## config.mk

```make
export PLATFORM = asap7
export DESIGN_NAME = sig_gen_stream
export DESIGN_NICKNAME = d
export VERILOG_FILES = /design/src/rtl/sig_gen_pkg.sv /design/src/rtl/noise_lfsr.sv /design/src/rtl/sine_rom.sv /design/src/rtl/sig_gen_stream.sv
export SDC_FILE = /design/constraint.sdc
export NUM_CORES = 1
export LEC_CHECK = 0
export BUFFER_PORTS_ARGS = -buffer_cell BUFx3_ASAP7_75t_R
export CAP_MARGIN = 20
export CORE_ASPECT_RATIO = 1.5
export CORE_MARGIN = 1
export CORE_UTILIZATION = 35
export CORNER = TC
export DETAILED_ROUTE_END_ITERATION = 10
export HOLD_SLACK_MARGIN = 15.0
export PLACE_DENSITY = 0.56
export SYNTH_ARGS = -nofsm -noshare
export SYNTH_HDL_FRONTEND = slang
export SYNTH_HIERARCHICAL = 1
export SYNTH_MINIMUM_KEEP_SIZE = 0
export SYNTH_SLANG_ARGS = --single-unit
```

## constraint.sdc

```tcl
# times in ps, capacitances in fF
create_clock -name clk_i -period 1000 [get_ports clk_i]
set_input_delay 200 -clock clk_i [delete_from_list [all_inputs] [get_ports clk_i]]
set_output_delay 200 -clock clk_i [all_outputs]
set_load 0.5 [all_outputs]
```

## src/rtl/sig_gen_pkg.sv

```systemverilog
// Shared constants and helpers for the test-signal source: LFSR seed/taps and noise masking.
package sig_gen_pkg;

    localparam int unsigned MASK_W    = 16;
    localparam logic [15:0] LFSR_SEED = 16'hACE1;
    localparam logic [15:0] LFSR_TAPS = 16'hB400;

    // Low `level` bits set; any level at or above the sample width yields all ones there.
    function automatic logic [MASK_W-1:0] noise_mask(input logic [3:0] level);
        logic [MASK_W-1:0] m;
        for (int i = 0; i < int'(MASK_W); i++) begin
            m[i] = (i < int'(level));
        end
        return m;
    endfunction

endpackage

```

## src/rtl/noise_lfsr.sv

```systemverilog
// Galois LFSR noise source; advances only on step_i and presents the masked low bits.
module noise_lfsr
    import sig_gen_pkg::*;
#(
    parameter int unsigned LFSR_W = 16,
    parameter int unsigned DATA_W = 8
) (
    input  logic              clk_i,
    input  logic              rst_ni,
    input  logic              step_i,
    input  logic              noise_en_i,
    input  logic [3:0]        level_i,
    output logic [DATA_W-1:0] noise_o
);
    logic [LFSR_W-1:0] lfsr_q, lfsr_d;
    logic [DATA_W-1:0] mask;

    always_comb begin
        lfsr_d = lfsr_q;
        if (step_i) begin
            lfsr_d = lfsr_q >> 1;
            if (lfsr_q[0]) begin
                lfsr_d = lfsr_d ^ LFSR_W'(LFSR_TAPS);
            end
        end
    end

    always_ff @(posedge clk_i or negedge rst_ni) begin
        if (!rst_ni) begin
            lfsr_q <= LFSR_W'(LFSR_SEED);
        end else begin
            lfsr_q <= lfsr_d;
        end
    end

    assign mask    = DATA_W'(noise_mask(level_i));
    assign noise_o = noise_en_i ? (lfsr_q[DATA_W-1:0] & mask) : '0;

endmodule

```

## src/rtl/sine_rom.sv

```systemverilog
// Combinational sine table, unsigned offset-binary; a parabolic half-wave per half period.
module sine_rom #(
    parameter int unsigned ADDR_W = 10,
    parameter int unsigned DATA_W = 8
) (
    input  logic [ADDR_W-1:0] addr_i,
    output logic [DATA_W-1:0] data_o
);
    localparam int unsigned HALF   = 1 << (ADDR_W - 1);
    localparam int unsigned PROD_W = 2 * (ADDR_W - 1);
    localparam int unsigned SHIFT  = 2 * ADDR_W - 3 - DATA_W;
    localparam int unsigned MAG_W  = DATA_W + 1;
    localparam int unsigned MID    = 1 << (DATA_W - 1);

    logic [ADDR_W-2:0] x;
    logic [PROD_W-1:0] prod;
    logic [MAG_W-1:0]  mag;
    logic [MAG_W-1:0]  hi;
    logic [DATA_W-1:0] lo;

    assign x    = addr_i[ADDR_W-2:0];
    assign prod = PROD_W'(x) * PROD_W'(HALF - int'(x));
    assign mag  = MAG_W'(prod >> SHIFT);
    assign hi   = MAG_W'(MID) + mag;
    assign lo   = DATA_W'(MID) - DATA_W'(mag);

    // Positive peak lands one code above full scale, so clip it.
    always_comb begin
        if (addr_i[ADDR_W-1]) begin
            data_o = lo;
        end else if (hi[DATA_W]) begin
            data_o = '1;
        end else begin
            data_o = hi[DATA_W-1:0];
        end
    end

endmodule

```

## src/rtl/sig_gen_stream.sv

```systemverilog
// Test-signal source: divider-paced phase accumulator into sine_rom, plus bounded noise,
// saturated and streamed over valid/ready with full back-pressure.
module sig_gen_stream
    import sig_gen_pkg::*;
#(
    parameter int unsigned ADDR_W = 10,
    parameter int unsigned FRAC_W = 6,
    parameter int unsigned DATA_W = 8,
    parameter int unsigned OUT_W  = 10,
    parameter int unsigned LFSR_W = 16
) (
    input  logic                     clk_i,
    input  logic                     rst_ni,
    input  logic                     en_i,
    input  logic [ADDR_W+FRAC_W-1:0] tune_i,
    input  logic [7:0]               div_i,
    input  logic                     noise_en_i,
    input  logic [3:0]               noise_level_i,
    input  logic                     out_ready_i,
    output logic                     out_valid_o,
    output logic [OUT_W-1:0]         signal_o,
    output logic                     wrap_o
);
    localparam int unsigned PH_W   = ADDR_W + FRAC_W;
    localparam int unsigned SUM_W  = DATA_W + 1;
    localparam int unsigned WIDE_W = (SUM_W > OUT_W) ? SUM_W : OUT_W;
    localparam logic [WIDE_W-1:0] SAT_MAX = WIDE_W'({OUT_W{1'b1}});

    logic              stall, tick;
    logic [7:0]        cnt_q, cnt_d;
    logic [PH_W-1:0]   phase_q, phase_d;
    logic              ovf_q, ovf_d;
    logic [PH_W:0]     phase_sum;
    logic [ADDR_W-1:0] addr1_q, addr1_d;
    logic [DATA_W-1:0] noise1_q, noise1_d;
    logic              wrap1_q, wrap1_d, v1_q, v1_d;
    logic              valid_q, valid_d, wrap_q, wrap_d;
    logic [OUT_W-1:0]  signal_q, signal_d;
    logic [DATA_W-1:0] noise, rom_data;
    logic [WIDE_W-1:0] sum_wide;

    assign stall     = valid_q & ~out_ready_i;
    assign tick      = en_i & ~stall & (cnt_q >= div_i);
    assign phase_sum = {1'b0, phase_q} + {1'b0, tune_i};
    assign sum_wide  = WIDE_W'(rom_data) + WIDE_W'(noise1_q);

    // ovf_q remembers the carry of the last increment so wrap tags the first post-wrap sample.
    always_comb begin
        cnt_d    = cnt_q;
        phase_d  = phase_q;
        ovf_d    = ovf_q;
        addr1_d  = addr1_q;
        noise1_d = noise1_q;
        wrap1_d  = wrap1_q;
        v1_d     = v1_q;
        if (!stall) begin
            v1_d = tick;
            if (en_i) begin
                cnt_d = tick ? 8'd0 : cnt_q + 8'd1;
            end
            if (tick) begin
                addr1_d  = phase_q[PH_W-1:FRAC_W];
                noise1_d = noise;
                wrap1_d  = ovf_q;
                ovf_d    = phase_sum[PH_W];
                phase_d  = phase_sum[PH_W-1:0];
            end
        end
    end

    always_comb begin
        valid_d  = valid_q;
        signal_d = signal_q;
        wrap_d   = wrap_q;
        if (!stall) begin
            valid_d = v1_q;
            if (v1_q) begin
                signal_d = (sum_wide > SAT_MAX) ? OUT_W'(SAT_MAX) : OUT_W'(sum_wide);
                wrap_d   = wrap1_q;
            end
        end
    end

    always_ff @(posedge clk_i or negedge rst_ni) begin
        if (!rst_ni) begin
            cnt_q    <= '0;
            phase_q  <= '0;
            ovf_q    <= 1'b0;
            addr1_q  <= '0;
            noise1_q <= '0;
            wrap1_q  <= 1'b0;
            v1_q     <= 1'b0;
            valid_q  <= 1'b0;
            signal_q <= '0;
            wrap_q   <= 1'b0;
        end else begin
            cnt_q    <= cnt_d;
            phase_q  <= phase_d;
            ovf_q    <= ovf_d;
            addr1_q  <= addr1_d;
            noise1_q <= noise1_d;
            wrap1_q  <= wrap1_d;
            v1_q     <= v1_d;
            valid_q  <= valid_d;
            signal_q <= signal_d;
            wrap_q   <= wrap_d;
        end
    end

    sine_rom #(
        .ADDR_W(ADDR_W),
        .DATA_W(DATA_W)
    ) u_rom (
        .addr_i(addr1_q),
        .data_o(rom_data)
    );

    noise_lfsr #(
        .LFSR_W(LFSR_W),
        .DATA_W(DATA_W)
    ) u_noise (
        .clk_i     (clk_i),
        .rst_ni    (rst_ni),
        .step_i    (tick),
        .noise_en_i(noise_en_i),
        .level_i   (noise_level_i),
        .noise_o   (noise)
    );

    assign out_valid_o = valid_q;
    assign signal_o    = signal_q;
    assign wrap_o      = wrap_q;

endmodule

```

======== After elaboration in Yosys (flattened, before gate mapping) ========
Cells that the tools add are included.
word-level totals
  register bits ........................... 73
  input bits .............................. 33
  logic and storage cells ................. 42
  output and inout port bits .............. 12
operators by class
  bitwise logic cells ..................... 7
  order comparisons ....................... 9
  mux-type cells .......................... 5
  multiply operators ...................... 1
  $add $sub $neg .......................... 6
  reductions and logical operators ........ 3
operator list
  operator                 number
  $mux W8                  4
  $mul A9 B18 Y18          1
  $add A16 B16 Y17         1
  $lt A3 B4 Y1 const A     4
  $mux W16                 1
  $sub A10 B9 Y11 const A  1
  $add A8 B8 Y9            1
  $add A8 B9 Y9 const A    1
  $add A8 B1 Y8 const B    1
  $and A8 B8 Y8            1
  $ge A8 B8 Y1             1
  $lt A1 B4 Y1 const A     2
  $lt A2 B4 Y1 const A     2
  $sub A8 B8 Y8 const A    1
  $reduce_and A2 Y1        3
  $not A3 Y4               1
  $and A1 B1 Y1            3
  $not A1 Y1               2

======== Longest topological paths before layout ========
Gate-level depths: netlist (run 1).
  depth after elaboration ................. 6
  mapped depth ............................ 33

======== By module ========
The synthesis (run 1) kept the hierarchy.
by module, submodules not included
  module          instances  area each (µm²)  cells an instance  sequential area each (µm²)
  sig_gen_stream  1          57.693           413                21.228
  sine_rom        1          41.043           379                0.000
  noise_lfsr      1          12.291           86                 6.065

======== Worst setup path after synthesis (run 1) ========
OpenSTA, ideal clock, no wires.
  path type ............................... register to register
  start point ............................. register addr1_q[1]
  end point ............................... register signal_q[7] (netlist: signal_o[7])
  arrival time ............................ 1033.9 ps
  stages on the path, launching flop included .. 33
  path buffers ............................ 1
  slack ................................... -53.1 ps
  cells stage by stage .................... DFFASRHQNx1 > INVx1 > BUFx6f > OR5x1 > OR3x1 > OR2x2 > AND3x1 > FAx1 > INVx1 > FAx1 > INVx1 > FAx1 > INVx1 > FAx1 > INVx1 > FAx1 > XNOR2x2 > OR2x2 > OR3x1 > INVx1 > OR3x1 > AO211x2 > XNOR2x2 > AOI21x1 > FAx1 > INVx1 > FAx1 > MAJx2 > MAJx2 > MAJx2 > MAJx2 > XNOR2x2 > AO21x1
between the ends
  cells in the longest elaborated chain, start to end .. 6
RTL lines
  what                    line                   text
  start, declared         sig_gen_stream.sv:34   logic [ADDR_W-1:0] addr1_q, addr1_d;
  start signal, assigned  sig_gen_stream.sv:100  addr1_q <= addr1_d;
  $sub A10 B9 Y11         sine_rom.sv:22         assign prod = PROD_W'(x) * PROD_W'(HALF - int'(x));
  $mul A9 B18 Y18 (*)     sine_rom.sv:22
  $add A8 B9 Y9           sine_rom.sv:24         assign hi = MAG_W'(MID) + mag;
  $mux W8                 sine_rom.sv:31         end else if (hi[DATA_W]) begin
  $mux W8 (*)             sine_rom.sv:29         if (addr_i[ADDR_W-1]) begin
  via rom_data[1]         sig_gen_stream.sv:39   logic [DATA_W-1:0] noise, rom_data;
  $add A8 B8 Y9 (*)       sig_gen_stream.sv:45   assign sum_wide = WIDE_W'(rom_data) + WIDE_W'(noise1_q);
  end signal, assigned    sig_gen_stream.sv:105  signal_q <= signal_d;
  end, declared           sig_gen_stream.sv:38   logic [OUT_W-1:0] signal_q, signal_d;
Mark *: on every way through the listed nets, which the timed path passes. The rest lies on a longest branch.
A chain may end at the register's enable or synchronous reset.

======== Worst setup path in the final report (run 1) ========
  start point ............................. register addr1_q[0]
  end point ............................... register signal_q[8] (netlist: signal_o[8])
Same word-level chain as after synthesis.

==> results.toml, run 1 <==
[floorplan]
io_pins = 45
fp.dieW_um = 16.5
rows = 80
core_area_um2 = 313
initial_core_util_pct = 35.5
die_y_um = 23.8
dieArea_um2 = 394

[layout]
nNetsFinal = 1080
syn2layout_area_growth_pct = 13.5
fillers = 1678
diodes = 0
final_area_um2 = 126
drive_gt1_share_pct = 39.5
final_core_util_pct = 40.3

[setup_path]
crit_fanout = 5
cp_top_family = "adder cells"
cp.depth = 33
crit_path_start_kind = "flip-flop"
worst_setup_path_end_kind = "flip-flop"
cpMaxStageDelayCell = "DFFASRHQNx1"
arrival_ps = 1030
r2r_cells = 33
criticalPathCategory = "reg -> reg"
path_buf_inv = 9
cp.required_ps = 1034
cpPeakStageDelay_ps = 58
cpMostUsedCell = "MAJx2"

[run_status]
status = "completed"

[hold_path]
hold_depth = 1
worstHoldPathType = "reg -> reg"

[yosys]
ys_ff_latch = 72
synth_area_per_cell_um2 = 0.126
ys_async_sr_fraction_pct = 100
synth_comb_area_leader = "simple AND/OR/NAND/NOR gates"
syn-instance-count = 878
synthXorXnorAreaFrac_pct = 14.7
ys_top_cells_by_count = "122 x INVx1, 76 x XNOR2x2, 72 x DFFASRHQNx1"
ys_warn_count = 34
synth_area_um2 = 111
synth.most_common_cell = "INVx1"
synth_area_leaders = "DFFASRHQNx1 25%, XNOR2x2 11%, FAx1 5.9%, AND2x2 4.8%, INVx1 4.8%"
yosysTopAreaCell = "DFFASRHQNx1"
ys_types = 47
yosysSeqAreaShare_pct = 24.6
synth_top_area_share_pct = 24.6
synth_compound_area_share_pct = 20.3
synth_flop_cell = "DFFASRHQNx1"
synth_fa_ha_area_share_pct = 9.31
synthSimpleGateAreaFrac_pct = 22.6

[timing]
timing.fmax_ghz = 1.00
rsz0062_at_grt = "true"
tightest_slew_ps = 247
hold_viol_final = 0
drv_slew = 0
fin_crit_sh_pct = 99.7
maxSlewHeadroom_pct = 22.8
setup_viol = 0
period_needed_ps = 997
clock-skew-final_ps = 3.50
finalWorstSetupSlack_ps = 3.47

[cts]
htree_levels = 3
cts_tree = "done"
cts-buffers-inserted = 9
clkTransAtPathRegs_ps = 15
cts-root-buf = "BUFx8"
clock_path_buffers = 2
clk_latency_ps = 55
clock-sinks = 72

[global_route]
grt_pass1_wl_um = 3590
grt_max_degree = 73
grt_pass1_vias = 7265
overflow = 0
gr-usage-all-layers_pct = 7.02

[detailed_routing]
first_iter_violations = 184
drc = 0
dr_total_vias = 7666
dr.pass1.iters = 5
antenna_left = 0
via_per_inst = 6.50
wl_per_cell_um = 1.92
wirelength_um = 2260

[place]
placed_area_um2 = 123
hpwl_um = 1830
place_ws_ps = -25.0
gp_congestion = 0.552
io_buffer_count = 43

[flow_run]
maxCapViolCount = 0
-- layout by cell type (no fill, tap or decap), types with 5 or more instances in the layout --
master       instances
DFFASRHQNx1         72
NAND3x1              5
OR3x1               33
TIEHIx1             72
AO32x1               8
AO21x1              58
AND4x1              12
OA211x2             14
FAx1                32
XNOR2x2             76
AND2x2              61
AOI21x1              9
OR4x1                5
XNOR2x1             10
NOR2x1              33
INVx2               10
OA21x2              47
AO221x1              5
OAI21x1             16
OR2x2               19
MAJx2               29
BUFx3               91
NAND2x1             49
AO22x1              15
XOR2x2              15
BUFx8                9
AND3x1              54
INVx1              118
-- per-layer routing --
| metal | vias to the layer above | routed length, um | global-route usage, % |
|---|---|---|---|
| M1 | 3034 | - | - |
| M2 | 4393 | 779 | 13.1 |
| M3 | 190 | 1350 | 17.5 |
| M4 | 49 | 81 | 1.19 |
| M5 | 0 | 52 | 1.78 |
| M6 | 0 | 0 | 0 |
| M7 | - | 0 | 0 |
-- worst paths after layout --
kind / endpoint / slack [ps] / startpoint
min reg2reg: phase_q[11]$_DFFE_PN0P_ / 64 / phase_q[11]$_DFFE_PN0P_
max reg2reg: signal_o[8]$_DFFE_PN0P_ / 3 / addr1_q[0]$_DFFE_PN0P_
max in group asynchronous: u_noise/lfsr_q[0]$_DFFE_PN1P_ / 746 / rst_ni
min: phase_q[11]$_DFFE_PN0P_ / 64 / phase_q[11]$_DFFE_PN0P_
max: signal_o[8]$_DFFE_PN0P_ / 3 / addr1_q[0]$_DFFE_PN0P_
min in group asynchronous: u_noise/lfsr_q[9]$_DFFE_PN0P_ / 156 / rst_ni
-- worst reg2reg max path: cells and delay by family (launching register included) --
family	cells	stage delay, ps
compound gates	3	69
xor+xnor	2	73
fa+ha+maj	11	404
buf+inv	9	153
flops	1	58
simple gates	8	220
-- sequential cells by signal, indices dropped and copies added (netlist names) --
name and count:
addr1_q 10, cnt_q 8, noise1_q 8, out_valid_o 1, ovf_q 1, phase_q 16
signal_o 9, u_noise/lfsr_q 16, v1_q 1, wrap1_q 1, wrap_o 1
-- final cells by class --
| class | count | area, um2 | share of cell area (%) |
|---|---|---|---|
| multi-input cells | 636 | 74.4 | 59.0 |
| flip-flops and latches | 72 | 27.3 | 21.7 |
| repair buffers | 93 | 8.54 | 6.78 |
| inverters | 130 | 5.90 | 4.69 |
| well taps | 160 | 4.67 | 3.70 |
| tie cells | 73 | 3.19 | 2.53 |
| clock buffers | 10 | 1.65 | 1.31 |
| clock inverters | 5 | 0.408 | 0.324 |
-- logic make-up (layout without fill, tap and decap cells) --
| logic type | after synthesis | count (layout) |
|---|---|---|
| AND/OR/NAND/NOR | 277 | 277 |
| AO/OA/AOI/OAI | 197 | 197 |
| buffers and inverters | 167 | 238 |
| XOR/XNOR | 101 | 101 |
| flip-flops | 72 | 72 |
| adder cells (fa/ha/maj) | 61 | 61 |
| other | 3 | 73 |
-- per-stage QoR --
| step | std cells | hold WS (ps) | TNS [ps] |
|---|---|---|---|
| 5_1_grt | 1179 | 66.2 | -57.7 |
| 3_5_place_dp | 1158 | 64.8 | -33.4 |
| 3_3_place_gp | 1158 | 63.9 | -13.6 |
| 4_1_cts | 1176 | 64.4 | 0 |
| 6_report | 1179 | 64.5 | 0 |
| 2_1_floorplan | 948 | 61.9 | -48.3 |
-- repair_timing --
action,in CTS,in global routing
pin swaps,4,2
hold buffers,0,0
resized for setup,1,0
setup endpoints to repair,2,2
setup buffers,3,2
gates cloned,0,0
Power of run 1 is not shown: default switching activity piles up to over one toggle a cycle in this logic, so the estimate is an artifact.
==> inputs of run 2 (changes only) <==
- CORE_UTILIZATION: 35 -> 50
- PLACE_DENSITY: 0.56 -> 0.73
==> results.toml, run 2 (synthesis results as in run 1) <==
[cts]
cts-root-buf = "BUFx4"
cts-buffers-inserted = 9
clock-sinks = 72
htree_levels = 3
clkTransAtPathRegs_ps = 25
clock_path_buffers = 2
cts_tree = "done"
hold_buffers = 0
clk_latency_ps = 65
post_cts_resized = 0

[floorplan]
io_pins = 45
initial_core_util_pct = 50.7
dieArea_um2 = 287
fp.dieW_um = 14.2
die_y_um = 20.2
core_area_um2 = 219
rows = 67

[detailed_routing]
drc = 0
first_iter_violations = 201
wl_per_cell_um = 1.79
wl_m4_um = 96
dr.pass1.iters = 3
antenna_left = 0
via_per_inst = 6.67
wl_m2_um = 663
wirelength_um = 2040
dr_total_vias = 7629
top_layer = "M5"
route.m3.wl_um = 1230

[timing]
setup_viol = 0
fin_tns_setup_ps = 0
clock-skew-final_ps = 4.19
timing.fmax_ghz = 1.00
drv_slew = 0
rsz0062_at_grt = "true"
fin_crit_sh_pct = 99.7
tightest_slew_ps = 238
hold_viol_final = 0
maxSlewHeadroom_pct = 25.5
period_needed_ps = 997

[layout]
final_common_cell = "INVx1"
nNetsFinal = 1069
mostFrequentLayoutCells = "119 x INVx1, 79 x BUFx3, 76 x XNOR2x2"
reg_top3 = "phase_q x16, u_noise/lfsr_q x16, addr1_q x10"
syn2layout_area_growth_pct = 11.8
diodes = 0
drive_gt1_share_pct = 38.9

[setup_path]
cp.required_ps = 1049
cpPeakStageDelay_ps = 67
arrival_ps = 1046
crit_fanout = 7
crit_path_start_kind = "flip-flop"
r2r_start = "addr1_q[1]$_DFFE_PN0P_"
worst_setup_path_end_kind = "flip-flop"
r2r_cells = 29
crit_end = "signal_o[7]$_DFFE_PN0P_"
criticalPathCategory = "reg -> reg"
cpMaxStageDelayCell = "FAx1"
setup.worst_path.start = "addr1_q[1]$_DFFE_PN0P_"
cpMostUsedCell = "FAx1"
r2r_setup_slack_ps = 3
reg2reg_to = "signal_o[7]$_DFFE_PN0P_"

[run_status]
status = "completed"

[place]
hpwl_um = 1640
gp_congestion = 0.538
io_buffer_count = 43

[global_route]
grt_max_degree = 61
grt_pass1_wl_um = 3370
grt_pass1_vias = 7276
overflow = 0
gr-usage-all-layers_pct = 8.99

[flow_run]
maxCapViolCount = 0

[hold_path]
hold_path_startpoint = "phase_q[11]$_DFFE_PN0P_"
hold_depth = 1
worstHoldPathType = "reg -> reg"
==> run 2: area by class of cell <==
type / instances / area (um2)
Sequential cell: 72 / 27.3
Tie cell: 73 / 3.19
Fill cell: 1203 / 94.7
Clock inverter: 4 / 0.612
Timing Repair Buffer: 82 / 7.35
Inverter: 130 / 5.89
Multi-Input combinational cell: 636 / 74.4
Tap cell: 134 / 3.91
Clock buffer: 12 / 1.47
==> run 2: worst max-delay path, delay by kind of cell, from the launching register on <==
| kind | cells | cell delay [ps] |
|---|---|---|
| and+or+nand+nor | 6 | 186 |
| AOI/OAI and AO/OA | 3 | 62 |
| DFF | 1 | 62 |
| adders and majority gates | 10 | 405 |
| xor gates and xnor gates | 4 | 144 |
| buffers and inverters | 6 | 118 |
==> run 2: worst min-delay path by stage <==
| stage | endpoint | slack (ps) |
|---|---|---|
| 4_1_cts | phase_q[11]$_DFFE_PN0P_ | 64 |
| 5_1_grt | phase_q[14]$_DFFE_PN0P_ | 67 |
| 6_report | phase_q[11]$_DFFE_PN0P_ | 64 |
| 3_3_place_gp | phase_q[11]$_DFFE_PN0P_ | 65 |
| 3_5_place_dp | phase_q[11]$_DFFE_PN0P_ | 65 |
| 2_1_floorplan | phase_q[11]$_DFFE_PN0P_ | 62 |
==> run 2: per-stage QoR <==
stage / instance area, um2 / setup WS (ps) / instances / hold WS (ps) / utilization, %
floorplan: 114 / -31.6 / 948 / 61.9 / -
global placement: 121 / -9.62 / 1117 / 64.9 / 55.3
detailed placement: 121 / -23.4 / 1117 / 65.4 / 55.3
CTS: 123 / -3.63 / 1137 / 64.4 / 56.4
global route: 124 / -30.7 / 1143 / 67.4 / 56.7
finish: 124 / 3.30 / 1143 / 64.5 / 56.7
==> run 2: per-layer routing <==
layer	global-route usage, %	up-vias
M1	-	3012
M2	17.6	4305
M3	21.7	268
M4	1.51	44
M5	2.02	0
M6	0	0
M7	0	-
==> run 2: repair_timing <==
action	CTS	global route
pin swaps	4	2
endpoints found under the setup margin	2	3
setup buffers	4	6
Power of run 2 is left out for the same reason.
==> inputs of run 3 (changes only) <==
- CTS_CLUSTER_SIZE: unset -> 16
- SETUP_SLACK_MARGIN: unset -> 30.0
==> results.toml, run 3 (synthesis results as in run 1) <==
[cts]
cts-buffers-inserted = 9
cts_tree = "done"
clock_path_buffers = 2
post_cts_resized = 0
clock-sinks = 72
clkTransAtPathRegs_ps = 25
hold_buffers = 0
clk_latency_ps = 65
htree_levels = 3
cts-root-buf = "BUFx4"

[place]
place_ws_ps = -19.7
dp_cells = 1117
io_buffer_count = 43
hpwl_um = 1660
gp_congestion = 0.544

[setup_path]
cpMaxStageDelayCell = "FAx1"
cpMostUsedCell = "FAx1"
cp.required_ps = 1049
crit_path_start_kind = "flip-flop"
criticalPathCategory = "reg -> reg"
cpPeakStageDelay_ps = 65
r2r_setup_slack_ps = 11
worst_setup_path_end_kind = "flip-flop"
arrival_ps = 1037
cp_top_family = "adder cells"
crit_fanout = 7
path_buf_inv = 7

[detailed_routing]
antenna_left = 0
wirelength_um = 2060
wl_m2_um = 648
route.m3.wl_um = 1250
via_per_inst = 6.77
drc = 0
first_iter_violations = 177
dr_total_vias = 7757
wl_m4_um = 117
wl_per_cell_um = 1.80
dr.pass1.iters = 3

[layout]
diodes = 0
mostFrequentLayoutCells = "119 x INVx1, 83 x BUFx3, 76 x XNOR2x2"
drive_gt1_share_pct = 39.0
stdcell_count = 1146
syn2layout_area_growth_pct = 11.7
reg_top3 = "phase_q x16, u_noise/lfsr_q x16, addr1_q x10"
final_core_util_pct = 56.7
nNetsFinal = 1072
final_common_cell = "INVx1"
fillers = 1196

[run_status]
status = "completed"

[timing]
setup_viol = 0
maxSlewHeadroom_pct = 27.6
drv_slew = 0
tightest_slew_ps = 232
finalWorstSetupSlack_ps = 11.4
clock-skew-final_ps = 4.24
timing.fmax_ghz = 1.01
period_needed_ps = 989
hold_viol_final = 0
holdWs_ps = 64.3
rsz0062_at_grt = "true"
fin_crit_sh_pct = 98.9

[floorplan]
die_y_um = 20.2
core_area_um2 = 219
initial_core_util_pct = 50.7
io_pins = 45
dieArea_um2 = 287
rows = 67
fp.dieW_um = 14.2

[global_route]
gr-usage-all-layers_pct = 9.10
overflow = 0
grt_pass1_vias = 7354
grt_pass1_wl_um = 3410
grt_max_degree = 54

[flow_run]
maxCapViolCount = 0

[hold_path]
worstHoldPathType = "reg -> reg"
run 3: cell types whose count changed in the layout (fill, tap and decap cells not counted), sizes merged:
cell | previous run | this run
BUF | 94 | 96
INV | 133 | 134
run 3: repair_timing:
action / CTS / global route
pin swaps: 8 / 1
endpoints found under the setup margin: 4 / 5
setup buffers: 10 / 3
run 3: metal layers:
metal  vias up  global-route usage (%)  part of all wire (%)
M7           -                       0                     0
M6           0                       0                     0
M5           0                    1.89                   2.1
M4          35                    1.51                   5.7
M3         278                    22.5                    61
M2        4425                    17.4                    31
M1        3019                       -                     -
run 3: final timing paths:
path                                                end                    start  depth (start not counted)
worst max-delay path            signal_o[7]$_DFFE_PN0P_   addr1_q[1]$_DFFE_PN0P_                         30
worst min-delay path            phase_q[11]$_DFFE_PN0P_  phase_q[11]$_DFFE_PN0P_                          1
worst max register to register  signal_o[7]$_DFFE_PN0P_   addr1_q[1]$_DFFE_PN0P_                         30
worst min register to register  phase_q[11]$_DFFE_PN0P_  phase_q[11]$_DFFE_PN0P_                          1
max in group asynchronous       noise1_q[4]$_DFFE_PN0P_                   rst_ni                          2
min in group asynchronous       phase_q[13]$_DFFE_PN0P_                   rst_ni                          1
run 3: area by class of cell:
cell class | instances | area, um2 | area share [%]
inverter | 130 | 5.89 | 4.75
tap | 134 | 3.91 | 3.15
tie | 73 | 3.19 | 2.57
multi-input combinational | 636 | 74.4 | 59.9
timing repair buffer | 85 | 7.55 | 6.09
clock buffer | 11 | 1.17 | 0.940
clock inverter | 5 | 0.685 | 0.552
sequential | 72 | 27.3 | 22.0
run 3: worst register-to-register path, delay by kind of cell (launching register included):
| family | cells | stage delay (ps) |
|---|---|---|
| adder cells (fa/ha/maj) | 10 | 383 |
| AND/OR/NAND/NOR | 6 | 182 |
| buffers and inverters | 7 | 145 |
| XOR/XNOR | 4 | 143 |
| flip-flops | 1 | 61 |
| AO/OA/AOI/OAI | 3 | 59 |
run 3: per-stage QoR:
step	cell area (um2)	TNS, ps
finish	124	0
global route	124	-50.9
CTS	124	0
detailed placement	121	-25.8
global placement	121	-10.2
floorplan	114	-47.4
Power of run 3 is left out for the same reason.
